===== src/rtl/keypad_entry.sv =====
// Keypad scanner and three-digit decimal entry.
// Drives one 4x4 keypad row at a time (active-low), debounces a single
// pressed key over DEB_SCANS row-sample points, and folds accepted keys
// into a 0..999 value being typed (Live_Data) and a committed value
// (Entry_Data). DEB_SCANS is expected to be at least 2 and ROW_TICKS at
// least 3, so the synchronized column value settles before each sample.
`timescale 1ns/1ps

module keypad_entry #(
  parameter int ROW_TICKS = 100_000,
  parameter int DEB_SCANS = 10
) (
  input  logic        Clk,
  input  logic        Reset_n,
  input  logic [3:0]  COL,
  output logic [3:0]  ROW,
  output logic [3:0]  Key_Code,
  output logic        Key_Strobe,
  output logic [15:0] Live_Data,
  output logic [15:0] Entry_Data,
  output logic        Entry_Valid
);

  localparam int TICK_W = (ROW_TICKS > 1) ? $clog2(ROW_TICKS) : 1;
  localparam int CNT_W  = $clog2(DEB_SCANS + 1);
  localparam logic [TICK_W-1:0] TICK_LAST = TICK_W'(ROW_TICKS - 1);
  localparam logic [CNT_W-1:0]  CNT_DONE  = CNT_W'(DEB_SCANS);

  typedef enum logic [1:0] {SCAN, DEBOUNCE, HELD, RELEASE} state_t;

  state_t            state_q, state_d;
  logic [3:0]        col_meta_q, col_sync_q;
  logic [TICK_W-1:0] tick_q, tick_d;
  logic [3:0]        row_q, row_d;
  logic [CNT_W-1:0]  match_q, match_d;
  logic [CNT_W-1:0]  rel_q, rel_d;
  logic [1:0]        key_row_q, key_row_d;
  logic [1:0]        key_col_q, key_col_d;
  logic [3:0]        code_q, code_d;
  logic              strobe_q, strobe_d;
  logic [9:0]        live_q, live_d;
  logic [9:0]        entry_q, entry_d;
  logic              valid_q, valid_d;

  logic              sample;
  logic              col_single;
  logic              col_idle;
  logic [1:0]        col_idx;
  logic [3:0]        row_rot;
  logic [3:0]        key_hit;
  logic [CNT_W-1:0]  match_inc;
  logic [CNT_W-1:0]  rel_inc;

  // Position (0..3) of the single low bit of an active-low one-hot vector.
  function automatic logic [1:0] low_idx(input logic [3:0] v);
    case (v)
      4'b1101: return 2'd1;
      4'b1011: return 2'd2;
      4'b0111: return 2'd3;
      default: return 2'd0;
    endcase
  endfunction

  // Keypad legend: 1 2 3 A / 4 5 6 B / 7 8 9 C / * 0 # D with * = E, # = F.
  function automatic logic [3:0] key_lookup(input logic [1:0] r, input logic [1:0] c);
    case ({r, c})
      4'h0: return 4'h1;
      4'h1: return 4'h2;
      4'h2: return 4'h3;
      4'h3: return 4'hA;
      4'h4: return 4'h4;
      4'h5: return 4'h5;
      4'h6: return 4'h6;
      4'h7: return 4'hB;
      4'h8: return 4'h7;
      4'h9: return 4'h8;
      4'hA: return 4'h9;
      4'hB: return 4'hC;
      4'hC: return 4'hE;
      4'hD: return 4'h0;
      4'hE: return 4'hF;
      default: return 4'hD;
    endcase
  endfunction

  // Shift one decimal digit into the typed value; callers ensure live < 100.
  function automatic logic [9:0] digit_append(input logic [9:0] live, input logic [3:0] d);
    return live * 10'd10 + {6'b0, d};
  endfunction

  assign sample     = (tick_q == TICK_LAST);
  assign tick_d     = sample ? '0 : tick_q + 1'b1;
  assign col_single = $onehot(~col_sync_q);
  assign col_idle   = (col_sync_q == 4'b1111);
  assign col_idx    = low_idx(col_sync_q);
  assign row_rot    = {row_q[2:0], row_q[3]};
  assign key_hit    = key_lookup(key_row_q, key_col_q);
  assign match_inc  = match_q + 1'b1;
  assign rel_inc    = rel_q + 1'b1;

  // Two-flop synchronizer for the asynchronous, pulled-up column inputs.
  always_ff @(posedge Clk or negedge Reset_n) begin
    if (!Reset_n) begin
      col_meta_q <= 4'b1111;
      col_sync_q <= 4'b1111;
    end else begin
      col_meta_q <= COL;
      col_sync_q <= col_meta_q;
    end
  end

  // State, counters and all registered outputs.
  always_ff @(posedge Clk or negedge Reset_n) begin
    if (!Reset_n) begin
      state_q   <= SCAN;
      tick_q    <= '0;
      row_q     <= 4'b1110;
      match_q   <= '0;
      rel_q     <= '0;
      key_row_q <= 2'd0;
      key_col_q <= 2'd0;
      code_q    <= 4'h0;
      strobe_q  <= 1'b0;
      live_q    <= '0;
      entry_q   <= '0;
      valid_q   <= 1'b0;
    end else begin
      state_q   <= state_d;
      tick_q    <= tick_d;
      row_q     <= row_d;
      match_q   <= match_d;
      rel_q     <= rel_d;
      key_row_q <= key_row_d;
      key_col_q <= key_col_d;
      code_q    <= code_d;
      strobe_q  <= strobe_d;
      live_q    <= live_d;
      entry_q   <= entry_d;
      valid_q   <= valid_d;
    end
  end

  // Scan/debounce FSM and key processing, evaluated only at sample points.
  always_comb begin
    state_d   = state_q;
    row_d     = row_q;
    match_d   = match_q;
    rel_d     = rel_q;
    key_row_d = key_row_q;
    key_col_d = key_col_q;
    code_d    = code_q;
    strobe_d  = 1'b0;
    live_d    = live_q;
    entry_d   = entry_q;
    valid_d   = 1'b0;

    if (sample) begin
      case (state_q)
        SCAN: begin
          if (col_single) begin
            key_row_d = low_idx(row_q);
            key_col_d = col_idx;
            match_d   = CNT_W'(1);
            state_d   = DEBOUNCE;
          end else begin
            row_d = row_rot;
          end
        end
        DEBOUNCE: begin
          if (col_single && (col_idx == key_col_q)) begin
            if (match_inc == CNT_DONE) begin
              match_d  = '0;
              state_d  = HELD;
              code_d   = key_hit;
              strobe_d = 1'b1;
              if (key_hit <= 4'd9) begin
                if (live_q < 10'd100) live_d = digit_append(live_q, key_hit);
              end else begin
                case (key_hit)
                  4'hB: live_d = live_q / 10'd10;
                  4'hE: live_d = '0;
                  4'hF: begin
                    entry_d = live_q;
                    valid_d = 1'b1;
                    live_d  = '0;
                  end
                  default: ;
                endcase
              end
            end else begin
              match_d = match_inc;
            end
          end else begin
            match_d = '0;
            state_d = SCAN;
            row_d   = row_rot;
          end
        end
        HELD: begin
          if (col_idle) begin
            rel_d   = CNT_W'(1);
            state_d = RELEASE;
          end
        end
        RELEASE: begin
          if (col_idle) begin
            if (rel_inc == CNT_DONE) begin
              rel_d   = '0;
              state_d = SCAN;
              row_d   = row_rot;
            end else begin
              rel_d = rel_inc;
            end
          end else begin
            rel_d   = '0;
            state_d = HELD;
          end
        end
        default: state_d = SCAN;
      endcase
    end
  end

  assign ROW         = row_q;
  assign Key_Code    = code_q;
  assign Key_Strobe  = strobe_q;
  assign Live_Data   = {6'b0, live_q};
  assign Entry_Data  = {6'b0, entry_q};
  assign Entry_Valid = valid_q;

endmodule


===== config.mk =====
export PLATFORM = asap7
export DESIGN_NAME = keypad_entry
export DESIGN_NICKNAME = d
export VERILOG_FILES = /design/src/rtl/keypad_entry.sv
export SDC_FILE = /design/constraint.sdc
export NUM_CORES = 1
export LEC_CHECK = 0
export ABC_AREA = 1
export BUFFER_PORTS_ARGS = -buffer_cell BUFx3_ASAP7_75t_R
export CAP_MARGIN = 10
export CORE_ASPECT_RATIO = 2
export CORE_MARGIN = 2
export CORE_UTILIZATION = 25
export CORNER = WC
export CTS_BUF_LIST = BUFx8_ASAP7_75t_R
export CTS_CLUSTER_DIAMETER = 10
export DETAILED_ROUTE_END_ITERATION = 10
export MAX_ROUTING_LAYER = M5
export PLACE_DENSITY = 0.44
export SETUP_SLACK_MARGIN = 30.0
export SYNTH_ARGS = -nofsm -noshare
export SYNTH_HDL_FRONTEND = slang
export SYNTH_SLANG_ARGS = --single-unit

===== constraint.sdc =====
# times in ps, capacitances in fF
create_clock -name Clk -period 690 [get_ports Clk]
set_input_delay 69 -clock Clk [delete_from_list [all_inputs] [get_ports Clk]]
set_output_delay 69 -clock Clk [all_outputs]
set_load 2 [all_outputs]

Word-level counts from Yosys, hierarchy flattened
Memories as Yosys holds them, arrays and structs flattened.
Cells that the tools add are included.
Storage, ports and cells
  logic and storage cells: 106
  bits in read-only memories: 64
  register bits: 69
  memories: 1
Cells by class
  order comparisons: 2
  bitwise logic cells: 2
  multiplexer cells: 36
  reductions and logical operators: 15
  divide/modulo/power cells: 1
  add/sub/neg operators: 7
  multipliers: 1
  equality and inequality tests: 27
Memories
  (no name shown): words 16, bits a word 4, read ports 1, clocked after Yosys merged registers in 0, wr ports 0, RTL line 66  | case ({r, c})
Operators by type and width (count)
  4-bit equality test, second input constant: 10
  4-bit 2-to-1 mux: 10
  10-bit 2-to-1 mux: 2
  10-bit one-hot mux with 2 select lines: 1
  6-bit AND reduction: 3
  17-bit by 1-bit adder with 17-bit output, second input constant: 1
  17-bit equality test, second input constant: 1
  17-bit 2-to-1 mux: 1
  4-bit one-hot mux with 2 select lines: 2
  2-bit 2-to-1 mux: 6
  2-bit inequality test, second input constant: 6
  2-bit one-hot mux with 3 select lines: 2
  4-bit one-hot mux with 3 select lines: 1
  10-bit by 4-bit adder with 10-bit output: 1
  10-bit by 4-bit divider with 10-bit output, second input constant: 1
  10-bit by 7-bit < comparator with 1-bit output, second input constant: 1
  10-bit by 3-bit multiplier with 9-bit output, second input constant: 1
  1-bit 2-to-1 mux: 10
  3-bit AND reduction: 3
  4-bit by 1-bit adder with 4-bit output, second input constant: 2
  4-bit by 3-bit equality test with 1-bit output, second input constant: 2
  2-bit one-hot mux with 4 select lines: 1
  3-bit inequality test, second input constant: 2
  3-bit nonzero test: 2
  other kinds (16): 19

Logic depth before layout (Yosys ltp)
Gate-level depths: netlist (run 1).
  word-level depth: 8
  depth in mapped cells: 17

Least setup slack after synthesis (run 1)
OpenSTA, ideal clock, no wires.
  kind: register to register
  start: reg live_q[7]
  end: reg live_q[1]
  path slack: -3.8 ps
  clock period less this slack: 693.8 ps
  stages on the path, launching flop included: 17
  arrival time: 653.8 ps
  path buffers: 0
  cells stage by stage: DFFASRHQNx1 INVx4 OAI21x1 OAI21x1 XOR2x2 NAND2x1 NAND2x1 OAI21x1 OR2x6 XNOR2x1 OAI21x1 AOI21x1 INVx1 NAND3x1 AO21x1 NAND2x1 AOI22x1
On the way
  word-level cells in the longest chain between the ends: 3
Ends and longest elaborated chain
  start: declaration: RTL line 41  | logic [9:0] live_q, live_d;
  start signal: assignment: RTL line 137  | live_q <= live_d;
  10-bit by 4-bit divider with 10-bit output / 10-bit by 7-bit < comparator with 1-bit output (equally long branches): RTL line 180, 177
  10-bit one-hot mux with 2 select lines / 2-bit by 1-bit inequality test with 1-bit output (equally long branches)
  10-bit 2-to-1 mux / 6-bit AND reduction (equally long branches)
Several ways; a longest one is shown, not always the timed one.
A chain may end at the register's enable or synchronous reset.

Final worst setup path (run 1)
  start: reg live_q[9]
  end: reg live_q[1]
Same word-level chain as after synthesis.

==> results of run 1 <==
[worst max-delay path by stage]
stage	from	end	slack, ps	cells after the start
2_1_floorplan	live_q[7]	live_q[1]	-4	16
3_3_place_gp	live_q[8]	live_q[1]	-0.7	16
3_5_place_dp	live_q[7]	live_q[1]	-7	16
4_1_cts	key_col_q[0]	live_q[9]	31	12
5_1_grt	live_q[7]	live_q[1]	10	17
6_report	live_q[9]	live_q[1]	42	17
[stage by stage]
step	instance area [µm²]	utilization	worst slack [ps]	cells	setup TNS, ps
floorplan	68.9	-	-3.82	580	-3.82
global placement	76.7	0.298	-0.700	782	-0.700
detailed placement	76.7	0.298	-6.70	782	-6.70
CTS	80.6	0.313	31.3	819	0
global route	81.4	0.317	10.2	829	0
finish	81.4	0.317	42.1	829	0
[cells in the final DEF (no fill, tap or decap), types with 2 or more instances in the layout]
master / n
AND3x1: 29
BUFx2: 49
TIEHIx1: 69
AND5x1: 5
NAND2x1: 25
OA211x2: 4
AND2x2: 11
AO22x1: 2
XNOR2x2: 3
FAx1: 6
AND4x1: 3
AOI211x1: 4
INVx4: 3
BUFx6f: 4
BUFx3: 40
OR3x1: 12
NAND3x1: 9
INVx1: 97
OA21x2: 11
XOR2x2: 26
AO32x1: 5
OAI21x1: 16
AO21x1: 46
INVx2: 3
INVx5: 3
BUFx8: 9
NOR2x1: 58
AOI21x1: 9
TIELOx1: 12
AOI22x1: 4
DFFASRHQNx1: 69
INVx3: 3
[registers in the layout (all words and copies together) (netlist names), 2 cells and up]
name and cells:
Key_Code 4, ROW 4, col_meta_q 4, col_sync_q 4
entry_q 10, key_col_q 2, key_row_q 2, live_q 10
match_q 4, rel_q 4, state_q 2, tick_q 17
[kinds of logic after synthesis]
kind of cell,count (synthesis),share of synthesized area
buffers and inverters,130,0.106
flip-flops,69,0.400
other,2,0.00134
AO/OA/AOI/OAI,104,0.170
AND/OR/NAND/NOR,159,0.227
adder cells (fa/ha/maj),6,0.0187
XOR/XNOR,31,0.0764
[final cells by class]
cell class / instances / area, µm² / share of cell area
clock buffers: 9 / 1.57 / 0.0193
clock inverters: 6 / 0.481 / 0.00591
well taps: 168 / 4.90 / 0.0602
flip-flops and latches: 69 / 26.2 / 0.321
tie cells: 81 / 3.54 / 0.0435
repair buffers: 93 / 7.65 / 0.0940
multi-input cells: 300 / 32.4 / 0.398
inverters: 103 / 4.72 / 0.0580
[power by group through the flow]
stage | combinational (mW) | sequential (mW) | clock (mW)
floorplan | 0.00578 | 0.0563 | 0
global placement | 0.00789 | 0.0564 | 0
detailed placement | 0.00787 | 0.0564 | 0
CTS | 0.00831 | 0.0551 | 0.0769
global route | 0.00909 | 0.0551 | 0.0805
finish | 0.00833 | 0.0551 | 0.0746
[routing by layer]
layer	part of all wire	routed length, µm	vias to the layer above
M7	0	0	-
M6	0	0	0
M5	0.029	38	0
M4	0.048	62	31
M3	0.51	656	103
M2	0.41	532	2508
M1	-	-	1798
[cells in the mapped netlist (all sizes together)]
cell type,n
AO21,46
AO22,2
OR2,2
AND2,11
XOR2,27
DFFASRHQN,69
AND4,3
TIELO,1
NAND2,26
AND3,30
XNOR2,4
AOI221,1
AOI21,9
AND5,5
TIEHI,1
FA,6
OR4,1
BUF,27
NOR2,59
OA211,4
OAI22,1
AOI22,4
OA21,11
OA22,1
AO32,5
NAND3,9
INV,103
OAI21,16
OR3,12
OR5,1
AOI211,4
[what timing repair did]
action,4_1_cts,5_1_grt
setup buffers,17,10
endpoints found under the setup margin,2,7
hold endpoints to repair,21,0
pin swaps,6,7
gates resized for setup,1,3
hold buffers,5,0
==> flow_summary.ini, run 1 <==
[routing]
final_antenna_net_count = 0
via_count = 4440
wire_length_per_cell_after_detailed_routing_um = 1.56
dr.pass1.iters = 3
detailed_route_iter0_violations = 30
drc = 0
totalWireLength_mm = 1.29
post_drt_via_cell_ratio = 5.36

[synth]
ys_warn_count = 1
postSynthAreaPerCell_um2 = 0.131
syn-cell-area_um2 = 65.4
synth_sequential_area_ratio = 0.400
postSynthCellCount = 501
synthDominantCellAreaShare = 0.400
synth_area_leaders = DFFASRHQNx1, NOR2x1, INVx1
synth_cell_types = 40
flip_flop_and_latch_count_after_synthesis = 69
synth.largest_area_cell = DFFASRHQNx1

[sta]
maxSlewHeadroom = 0.560
final_hold_viol_count = 0
maxClockFrequency_ghz = 1.54
skew_ps = 4.84
hold_slack_ps = 13.5
final_period_util = 0.939
slew_viol_final = 0
grt_setup_unrepaired = yes
worst-slew-pin-transition_ps = 141
report.final.setup_viol = 0
post-route-min-period_ps = 648

[critical_path]
crit_path_max_fanout = 6
timing.rr.start = live_q[9]
cp.required_ps = 734
cp.arrival_ps = 692
r2r.worst_path.cells = 17
criticalPathCategory = reg2reg
cp_top_family = compound AO/OA/AOI/OAI gates
regToRegSetupSlack_ps = 42
timing.critical_path.cells = BUFx6f > INVx4 > NAND3x1 > OAI21x1 > XOR2x2 > BUFx2 > NOR2x1 > OAI21x1 > OR2x6 > XNOR2x1 > OAI21x1 > AOI21x1 > INVx1 > NAND3x1 > AO21x1 > NAND2x1 > AOI22x1
crit_path_max_incr_delay_ps = 87
start_kind = flop
cpMaxStageDelayCell = DFFASRHQNx1
critical_path.most_common_cell = OAI21x1
worst_r2r_endpoint = live_q[1]
cp_num_buf_inv = 4
worstSetupEndpointType = flop

[power_and_ir_drop]
totalPowerFinal_mw = 0.138
leakage_nw = 1020
pwr-share-comb = 0.060
swShare = 0.312
p_seq_frac = 0.399
max-vdd-ir-drop_uv = 687
part_of_the_total_power_dissipated_in_the_clock_network = 0.541
p_int_mw = 0.0939
p_switching_mw = 0.0431
power.density_mw_per_mm2 = 1690

[floorplan]
dieArea_um2 = 415
placeableCoreArea_um2 = 257
core.rowCount = 84
floorplan.io_pins = 48
initial_utilization = 0.254
die_w_um = 15.4
chipHeight_um = 26.9

[placement]
count_of_buffers_inserted_at_the_top_level_ports = 35
detailedPlacementHpwl_mm = 1.01
routabilityCongestion = 0.589

[flow_run]
cap_viol_max_count = 0

[clock_network]
cts_root_buffer = BUFx8
cts_sinks = 69
cts.htree.levels = 3
cts_buffers = 9
tritoncts = done
worst_setup_hold_path_clk_slew_ps = 23
cts.path.max_buffers = 2
clock_latency_on_the_worst_skew_pair_ps = 79

[finish]
share_of_layout_cells_above_drive_strength_1 = 0.265
nNetsFinal = 669
area_growth_syn_to_layout_pct = 24.4
filler_cell_count = 1267
diodes = 0

[global_route]
busiest_layer = M2
grt_remaining_overflow = 0
grt_max_degree = 38
grt_pass1_vias = 4113
gr-usage-m4 = 0.0160
grt_pass1_wl_mm = 2.07
globalRouteTotalUtil = 0.0510
m2_usage = 0.0809
globalRoutem3Util = 0.0791

[outcome]
result_of_the_run = completed

[worst_hold_path]
hold_wc_path_type = in2async
No activity file was read; power rests on OpenSTA's default activity.
==> run 2, diff against run 1 <==
--- a/config.mk
+++ b/config.mk
@@ -15,9 +15,9 @@
 export CTS_BUF_LIST = BUFx8_ASAP7_75t_R
 export CTS_CLUSTER_DIAMETER = 10
 export DETAILED_ROUTE_END_ITERATION = 10
-export MAX_ROUTING_LAYER = M5
 export PLACE_DENSITY = 0.44
 export SETUP_SLACK_MARGIN = 30.0
+export SLEW_MARGIN = 40
 export SYNTH_ARGS = -nofsm -noshare
 export SYNTH_HDL_FRONTEND = slang
 export SYNTH_SLANG_ARGS = --single-unit
==> constraint.sdc (replaced) <==
# times in ps, capacitances in fF
create_clock -name Clk -period 690 [get_ports Clk]
set_input_delay 69 -clock Clk [delete_from_list [all_inputs] [get_ports Clk]]
set_output_delay 69 -clock Clk [all_outputs]
set_load 1 [all_outputs]
==> run 2 against run 1 <==
Against the previous run: design area barely moved; hold slack improved by 0.37 ps; sequential power barely moved; combinational power fell by 4.6%; clock skew fell by 0.23 ps; global-route usage fell by 1.1 points; critical path depth fell by 1; highest routed layer unchanged.
==> flow_summary.ini, run 2 (synthesis gave the netlist of run 1 again) <==
[critical_path]
criticalPathCategory = reg2reg
r2r.worst_path.cells = 16
worst_r2r_endpoint = live_q[0]
crit_path_max_fanout = 6
regToRegSetupSlack_ps = 33
timing.rr.start = live_q[7]
worstSetupEndpointType = flop
start_kind = flop
cp.required_ps = 737
critical_path.most_common_cell = OAI21x1
cpMaxStageDelayCell = DFFASRHQNx1
timing.critical_path.cells = INVx4 > OAI21x1 > OAI21x1 > XOR2x2 > NAND2x1 > NAND2x1 > OAI21x1 > OR2x6 > XNOR2x1 > BUFx3 > AOI21x1 > NOR2x1 > AOI21x1 > XOR2x1 > AOI21x1 > OAI21x1
cp.arrival_ps = 704
crit_path_max_incr_delay_ps = 117

[worst_hold_path]
worst_hold_startpoint = COL[2]
timing.hold.worst_endpoint = col_meta_q[2]
hold_wc_path_type = in2reg
min_path_cells = 2

[placement]
detailedPlacementHpwl_mm = 1.02
pre_cts_ws_ps = -9.05
routabilityCongestion = 0.541
count_of_buffers_inserted_at_the_top_level_ports = 35
postPlaceCellArea_um2 = 76.5

[routing]
detailed_route_iter0_violations = 71
via_count = 4396
wire_length_per_cell_after_detailed_routing_um = 1.57
final_antenna_net_count = 0
post_drt_via_cell_ratio = 5.32
drc = 0
dr.pass1.iters = 4
totalWireLength_mm = 1.29

[finish]
share_of_layout_cells_above_drive_strength_1 = 0.264
layout_top_registers = tick_q: 17 flops, entry_q: 10 flops, live_q: 10 flops
multiInputGateArea_um2 = 32.5
diodes = 0
nNetsFinal = 665
ff_latch_area_um2 = 26.2
largest_register_ff_count = 17
post-route-cell-area_um2 = 81.4
area_growth_syn_to_layout_pct = 24.4
mostFrequentLayoutCell = INVx1
mostFrequentLayoutCells = INVx1, DFFASRHQNx1, TIEHIx1
filler_cell_count = 1290
top_register = tick_q

[floorplan]
chipHeight_um = 26.9
placeableCoreArea_um2 = 257
core.rowCount = 84
dieArea_um2 = 415
initial_utilization = 0.254
floorplan.io_pins = 48
die_w_um = 15.4

[clock_network]
tritoncts = done
cts_root_buffer = BUFx8
worst_setup_hold_path_clk_slew_ps = 24
clock_latency_on_the_worst_skew_pair_ps = 78
cts.path.max_buffers = 2
cts_sinks = 69
cts.htree.levels = 3
cts_buffers = 9

[flow_run]
cap_viol_max_count = 0

[global_route]
grt_pass1_wl_mm = 2.11
grt_max_degree = 39
grt_pass1_vias = 4255
globalRouteTotalUtil = 0.0397
grt_remaining_overflow = 0

[sta]
report.final.setup_viol = 0
hold_slack_ps = 13.9
grt_setup_unrepaired = yes
slew_viol_final = 0
skew_ps = 4.61
final_hold_viol_count = 0
worst-slew-pin-transition_ps = 143
maxSlewHeadroom = 0.554
final_period_util = 0.953
post-route-min-period_ps = 657
maxClockFrequency_ghz = 1.52
final.setup.tns_ps = 0
postLayoutSetupSlackWorst_ps = 32.7

[power_and_ir_drop]
max-vdd-ir-drop_uv = 667
power.density_mw_per_mm2 = 1720
leakage_nw = 1030

[outcome]
result_of_the_run = completed
run 2: cell count changes in the layout (fill, tap and decap cells not counted):
cell / before / now
BUFx3: 40 / 39
NOR2x1: 58 / 57
INVx2: 3 / 4
INVx1: 97 / 96
BUFx5: 0 / 1
NOR2x2: 1 / 2
BUFx8: 9 / 10
BUFx2: 49 / 45
run 2: routing by layer:
metal / track usage / vias to the layer above / wire length, µm
M5: 0.0155 / 0 / 37
M6: 0 / 0 / 0
M3: 0.0820 / 132 / 669
M7: 0 / - / 0
M1: - / 1791 / -
M4: 0.0131 / 34 / 65
M2: 0.0821 / 2439 / 521
run 2: where the power goes:
part	internal, mW	leakage, nW	switching (mW)
Clock	0.0413	40.1	0.0360
Combinational	0.00173	854	0.00537
Sequential	0.0546	133	0.000421
Total	0.0976	1030	0.0418
run 2: area by class of cell:
class | count | area share
clock buffers | 10 | 0.0215
inverters | 103 | 0.0584
multi-input cells | 300 | 0.399
repair buffers | 89 | 0.0908
flip-flops and latches | 69 | 0.321
tie cells | 81 | 0.0435
well taps | 168 | 0.0602
clock inverters | 6 | 0.00573
run 2: what timing repair did:
action	in CTS	in global routing
cloned	0	0
pin swaps	10	11
setup buffers	16	9
resized for setup	2	5
hold endpoints to repair	8	0
hold buffers	5	0
endpoints found under the setup margin	2	5
run 2: worst max-delay path, delay by kind of cell (launching register included):
kind            cells  cell delay [ps]
compound gates      7              177
xor+xnor            3              142
buf+inv             2               68
flops               1              117
simple gates        4              119
run 2: metrics by stage:
stage,utilization,instances,power (mW)
3_5_place_dp,0.298,780,0.0639
2_1_floorplan,-,580,0.0618
4_1_cts,0.313,817,0.144
3_3_place_gp,0.298,780,0.0639
6_report,0.317,826,0.140
5_1_grt,0.317,826,0.147
run 2: how the worst max path moves through the flow:
| stage | startpoint | to | slack, ps | cells after the start |
|---|---|---|---|---|
| 2_1_floorplan | live_q[7] | live_q[1] | -0.5 | 16 |
| 3_3_place_gp | live_q[8] | live_q[1] | 1 | 16 |
| 3_5_place_dp | live_q[7] | live_q[1] | -9 | 16 |
| 4_1_cts | live_q[7] | live_q[0] | 27 | 16 |
| 5_1_grt | live_q[7] | live_q[0] | 2 | 16 |
| 6_report | live_q[7] | live_q[0] | 33 | 16 |
==> run 3, diff against run 2 <==
--- a/config.mk
+++ b/config.mk
@@ -9,7 +9,7 @@
 export BUFFER_PORTS_ARGS = -buffer_cell BUFx3_ASAP7_75t_R
 export CAP_MARGIN = 10
 export CORE_ASPECT_RATIO = 2
-export CORE_MARGIN = 2
+export CORE_MARGIN = 1.5
 export CORE_UTILIZATION = 25
 export CORNER = WC
 export CTS_BUF_LIST = BUFx8_ASAP7_75t_R
==> run 3 against run 2 <==
Against the previous run: sequential share of layout area fell by 0.11 points; worst setup slack got worse by 20 ps; first-iteration DRC count is 15% lower; sequential cell count is the same; sequential power hardly changed.
==> flow_summary.ini, run 3 (synthesis gave the netlist of run 1 again) <==
[outcome]
result_of_the_run = completed

[sta]
final_period_util = 0.982
final_hold_viol_count = 0
maxClockFrequency_ghz = 1.48
hold_slack_ps = 14.9
maxSlewHeadroom = 0.562
slew_viol_final = 0
grt_setup_unrepaired = yes
skew_ps = 4.31
post-route-min-period_ps = 678
report.final.setup_viol = 0
final.setup.tns_ps = 0
worst-slew-pin-transition_ps = 140

[routing]
totalWireLength_mm = 1.50
via_count = 4513
final_antenna_net_count = 0
dr.pass1.iters = 2
drc = 0
wire_length_per_cell_after_detailed_routing_um = 1.81
post_drt_via_cell_ratio = 5.44
detailed_route_iter0_violations = 60

[global_route]
grt_pass1_wl_mm = 2.30
grt_remaining_overflow = 0
globalRouteTotalUtil = 0.0503
grt_max_degree = 41
grt_pass1_vias = 4420

[finish]
mostFrequentLayoutCells = INVx1, DFFASRHQNx1, TIEHIx1
layout_top_registers = tick_q: 17 flops, entry_q: 10 flops, live_q: 10 flops
share_of_layout_cells_above_drive_strength_1 = 0.269
area_growth_syn_to_layout_pct = 24.9
mostFrequentLayoutCell = INVx1
diodes = 0
largest_register_ff_count = 17
top_register = tick_q
nNetsFinal = 669

[placement]
detailedPlacementHpwl_mm = 1.21
routabilityCongestion = 0.511
count_of_buffers_inserted_at_the_top_level_ports = 35

[clock_network]
clock_latency_on_the_worst_skew_pair_ps = 78
cts_root_buffer = BUFx8
worst_setup_hold_path_clk_slew_ps = 23
tritoncts = done
cts.path.max_buffers = 2
cts_buffers = 9
cts.htree.levels = 3
cts_sinks = 69

[floorplan]
floorplan.io_pins = 48
initial_utilization = 0.253
dieArea_um2 = 374
placeableCoreArea_um2 = 258
core.rowCount = 84
die_w_um = 14.4
chipHeight_um = 25.9

[critical_path]
cp-startpoint = live_q[7]
crit_path_max_fanout = 5
cp.required_ps = 734
criticalPathCategory = reg2reg
timing.rr.start = live_q[7]
start_kind = flop
worstSetupEndpointType = flop
cp.arrival_ps = 721

[power_and_ir_drop]
leakage_nw = 1040
max-vdd-ir-drop_uv = 641
power.density_mw_per_mm2 = 1650

[flow_run]
cap_viol_max_count = 0

[worst_hold_path]
hold_wc_path_type = in2reg
worst_hold_startpoint = COL[0]
-- run 3: layout make-up --
type | instances | area, µm²
clock buffer | 9 | 1.57
clock inverter | 6 | 0.379
fill | 1250 | 177
inverter | 103 | 4.77
multi-input combinational | 300 | 32.5
sequential | 69 | 26.2
tap | 168 | 4.90
tie | 81 | 3.54
timing repair buffer | 93 | 7.93
-- run 3: path summary, 6_finish.rpt --
| check | endpoint | slack, ps | depth (start not counted) |
|---|---|---|---|
| setup reg to reg | live_q[1] | 12 | 17 |
| hold / removal | col_meta_q[0] | 15 | 2 |
| setup / recovery | live_q[1] | 12 | 17 |
| max in group asynchronous | live_q[1] | 482 | 5 |
| hold reg to reg | col_sync_q[1] | 69 | 1 |
| min in group asynchronous | tick_q[9] | 19 | 2 |
-- run 3: repair_timing --
action	CTS	global route
endpoints found under the hold margin	4	9
pin swaps	20	13
resized for setup	5	4
setup buffers	19	6
hold buffers	4	1
setup endpoints to repair	2	4
-- run 3: routing by layer --
metal	track usage	routed length [µm]	vias up
M1	-	-	1797
M6	0	0	0
M5	0.0150	40	0
M4	0.0168	69	32
M7	0	0	-
M2	0.0770	452	2545
M3	0.130	939	139
-- run 3: through the flow --
step                setup WS, ps   util  instances  area [µm²]  total power, mW
floorplan                 -0.489      -        580        68.9           0.0618
global placement           -1.77  0.296        782        76.6           0.0639
detailed placement         -10.1  0.296        782        76.6           0.0640
CTS                         15.3  0.312        820        80.7            0.137
global route               -11.0  0.316        829        81.7            0.142
finish                      12.5  0.316        829        81.7            0.135
-- run 3: where the power goes --
part / internal [mW] / switching, mW
registers: 0.0546 / 0.000395
clock network: 0.0366 / 0.0344
logic: 0.00222 / 0.00562
-- run 3: worst max-delay path: stages, from the launching register on --
cell	delay (ps)
DFFASRHQNx1	127
INVx4	32
BUFx6f	32
NOR2x2	13
OR3x1	55
AO21x1	49
AND2x2	41
OAI21x1	30
BUFx6f	38
NAND2x2	15
INVx1	16
OAI21x1	26
AOI21x1	34
NAND2x1	23
NAND3x1	33
AO21x1	38
NAND2x1	16
AOI22x1	22
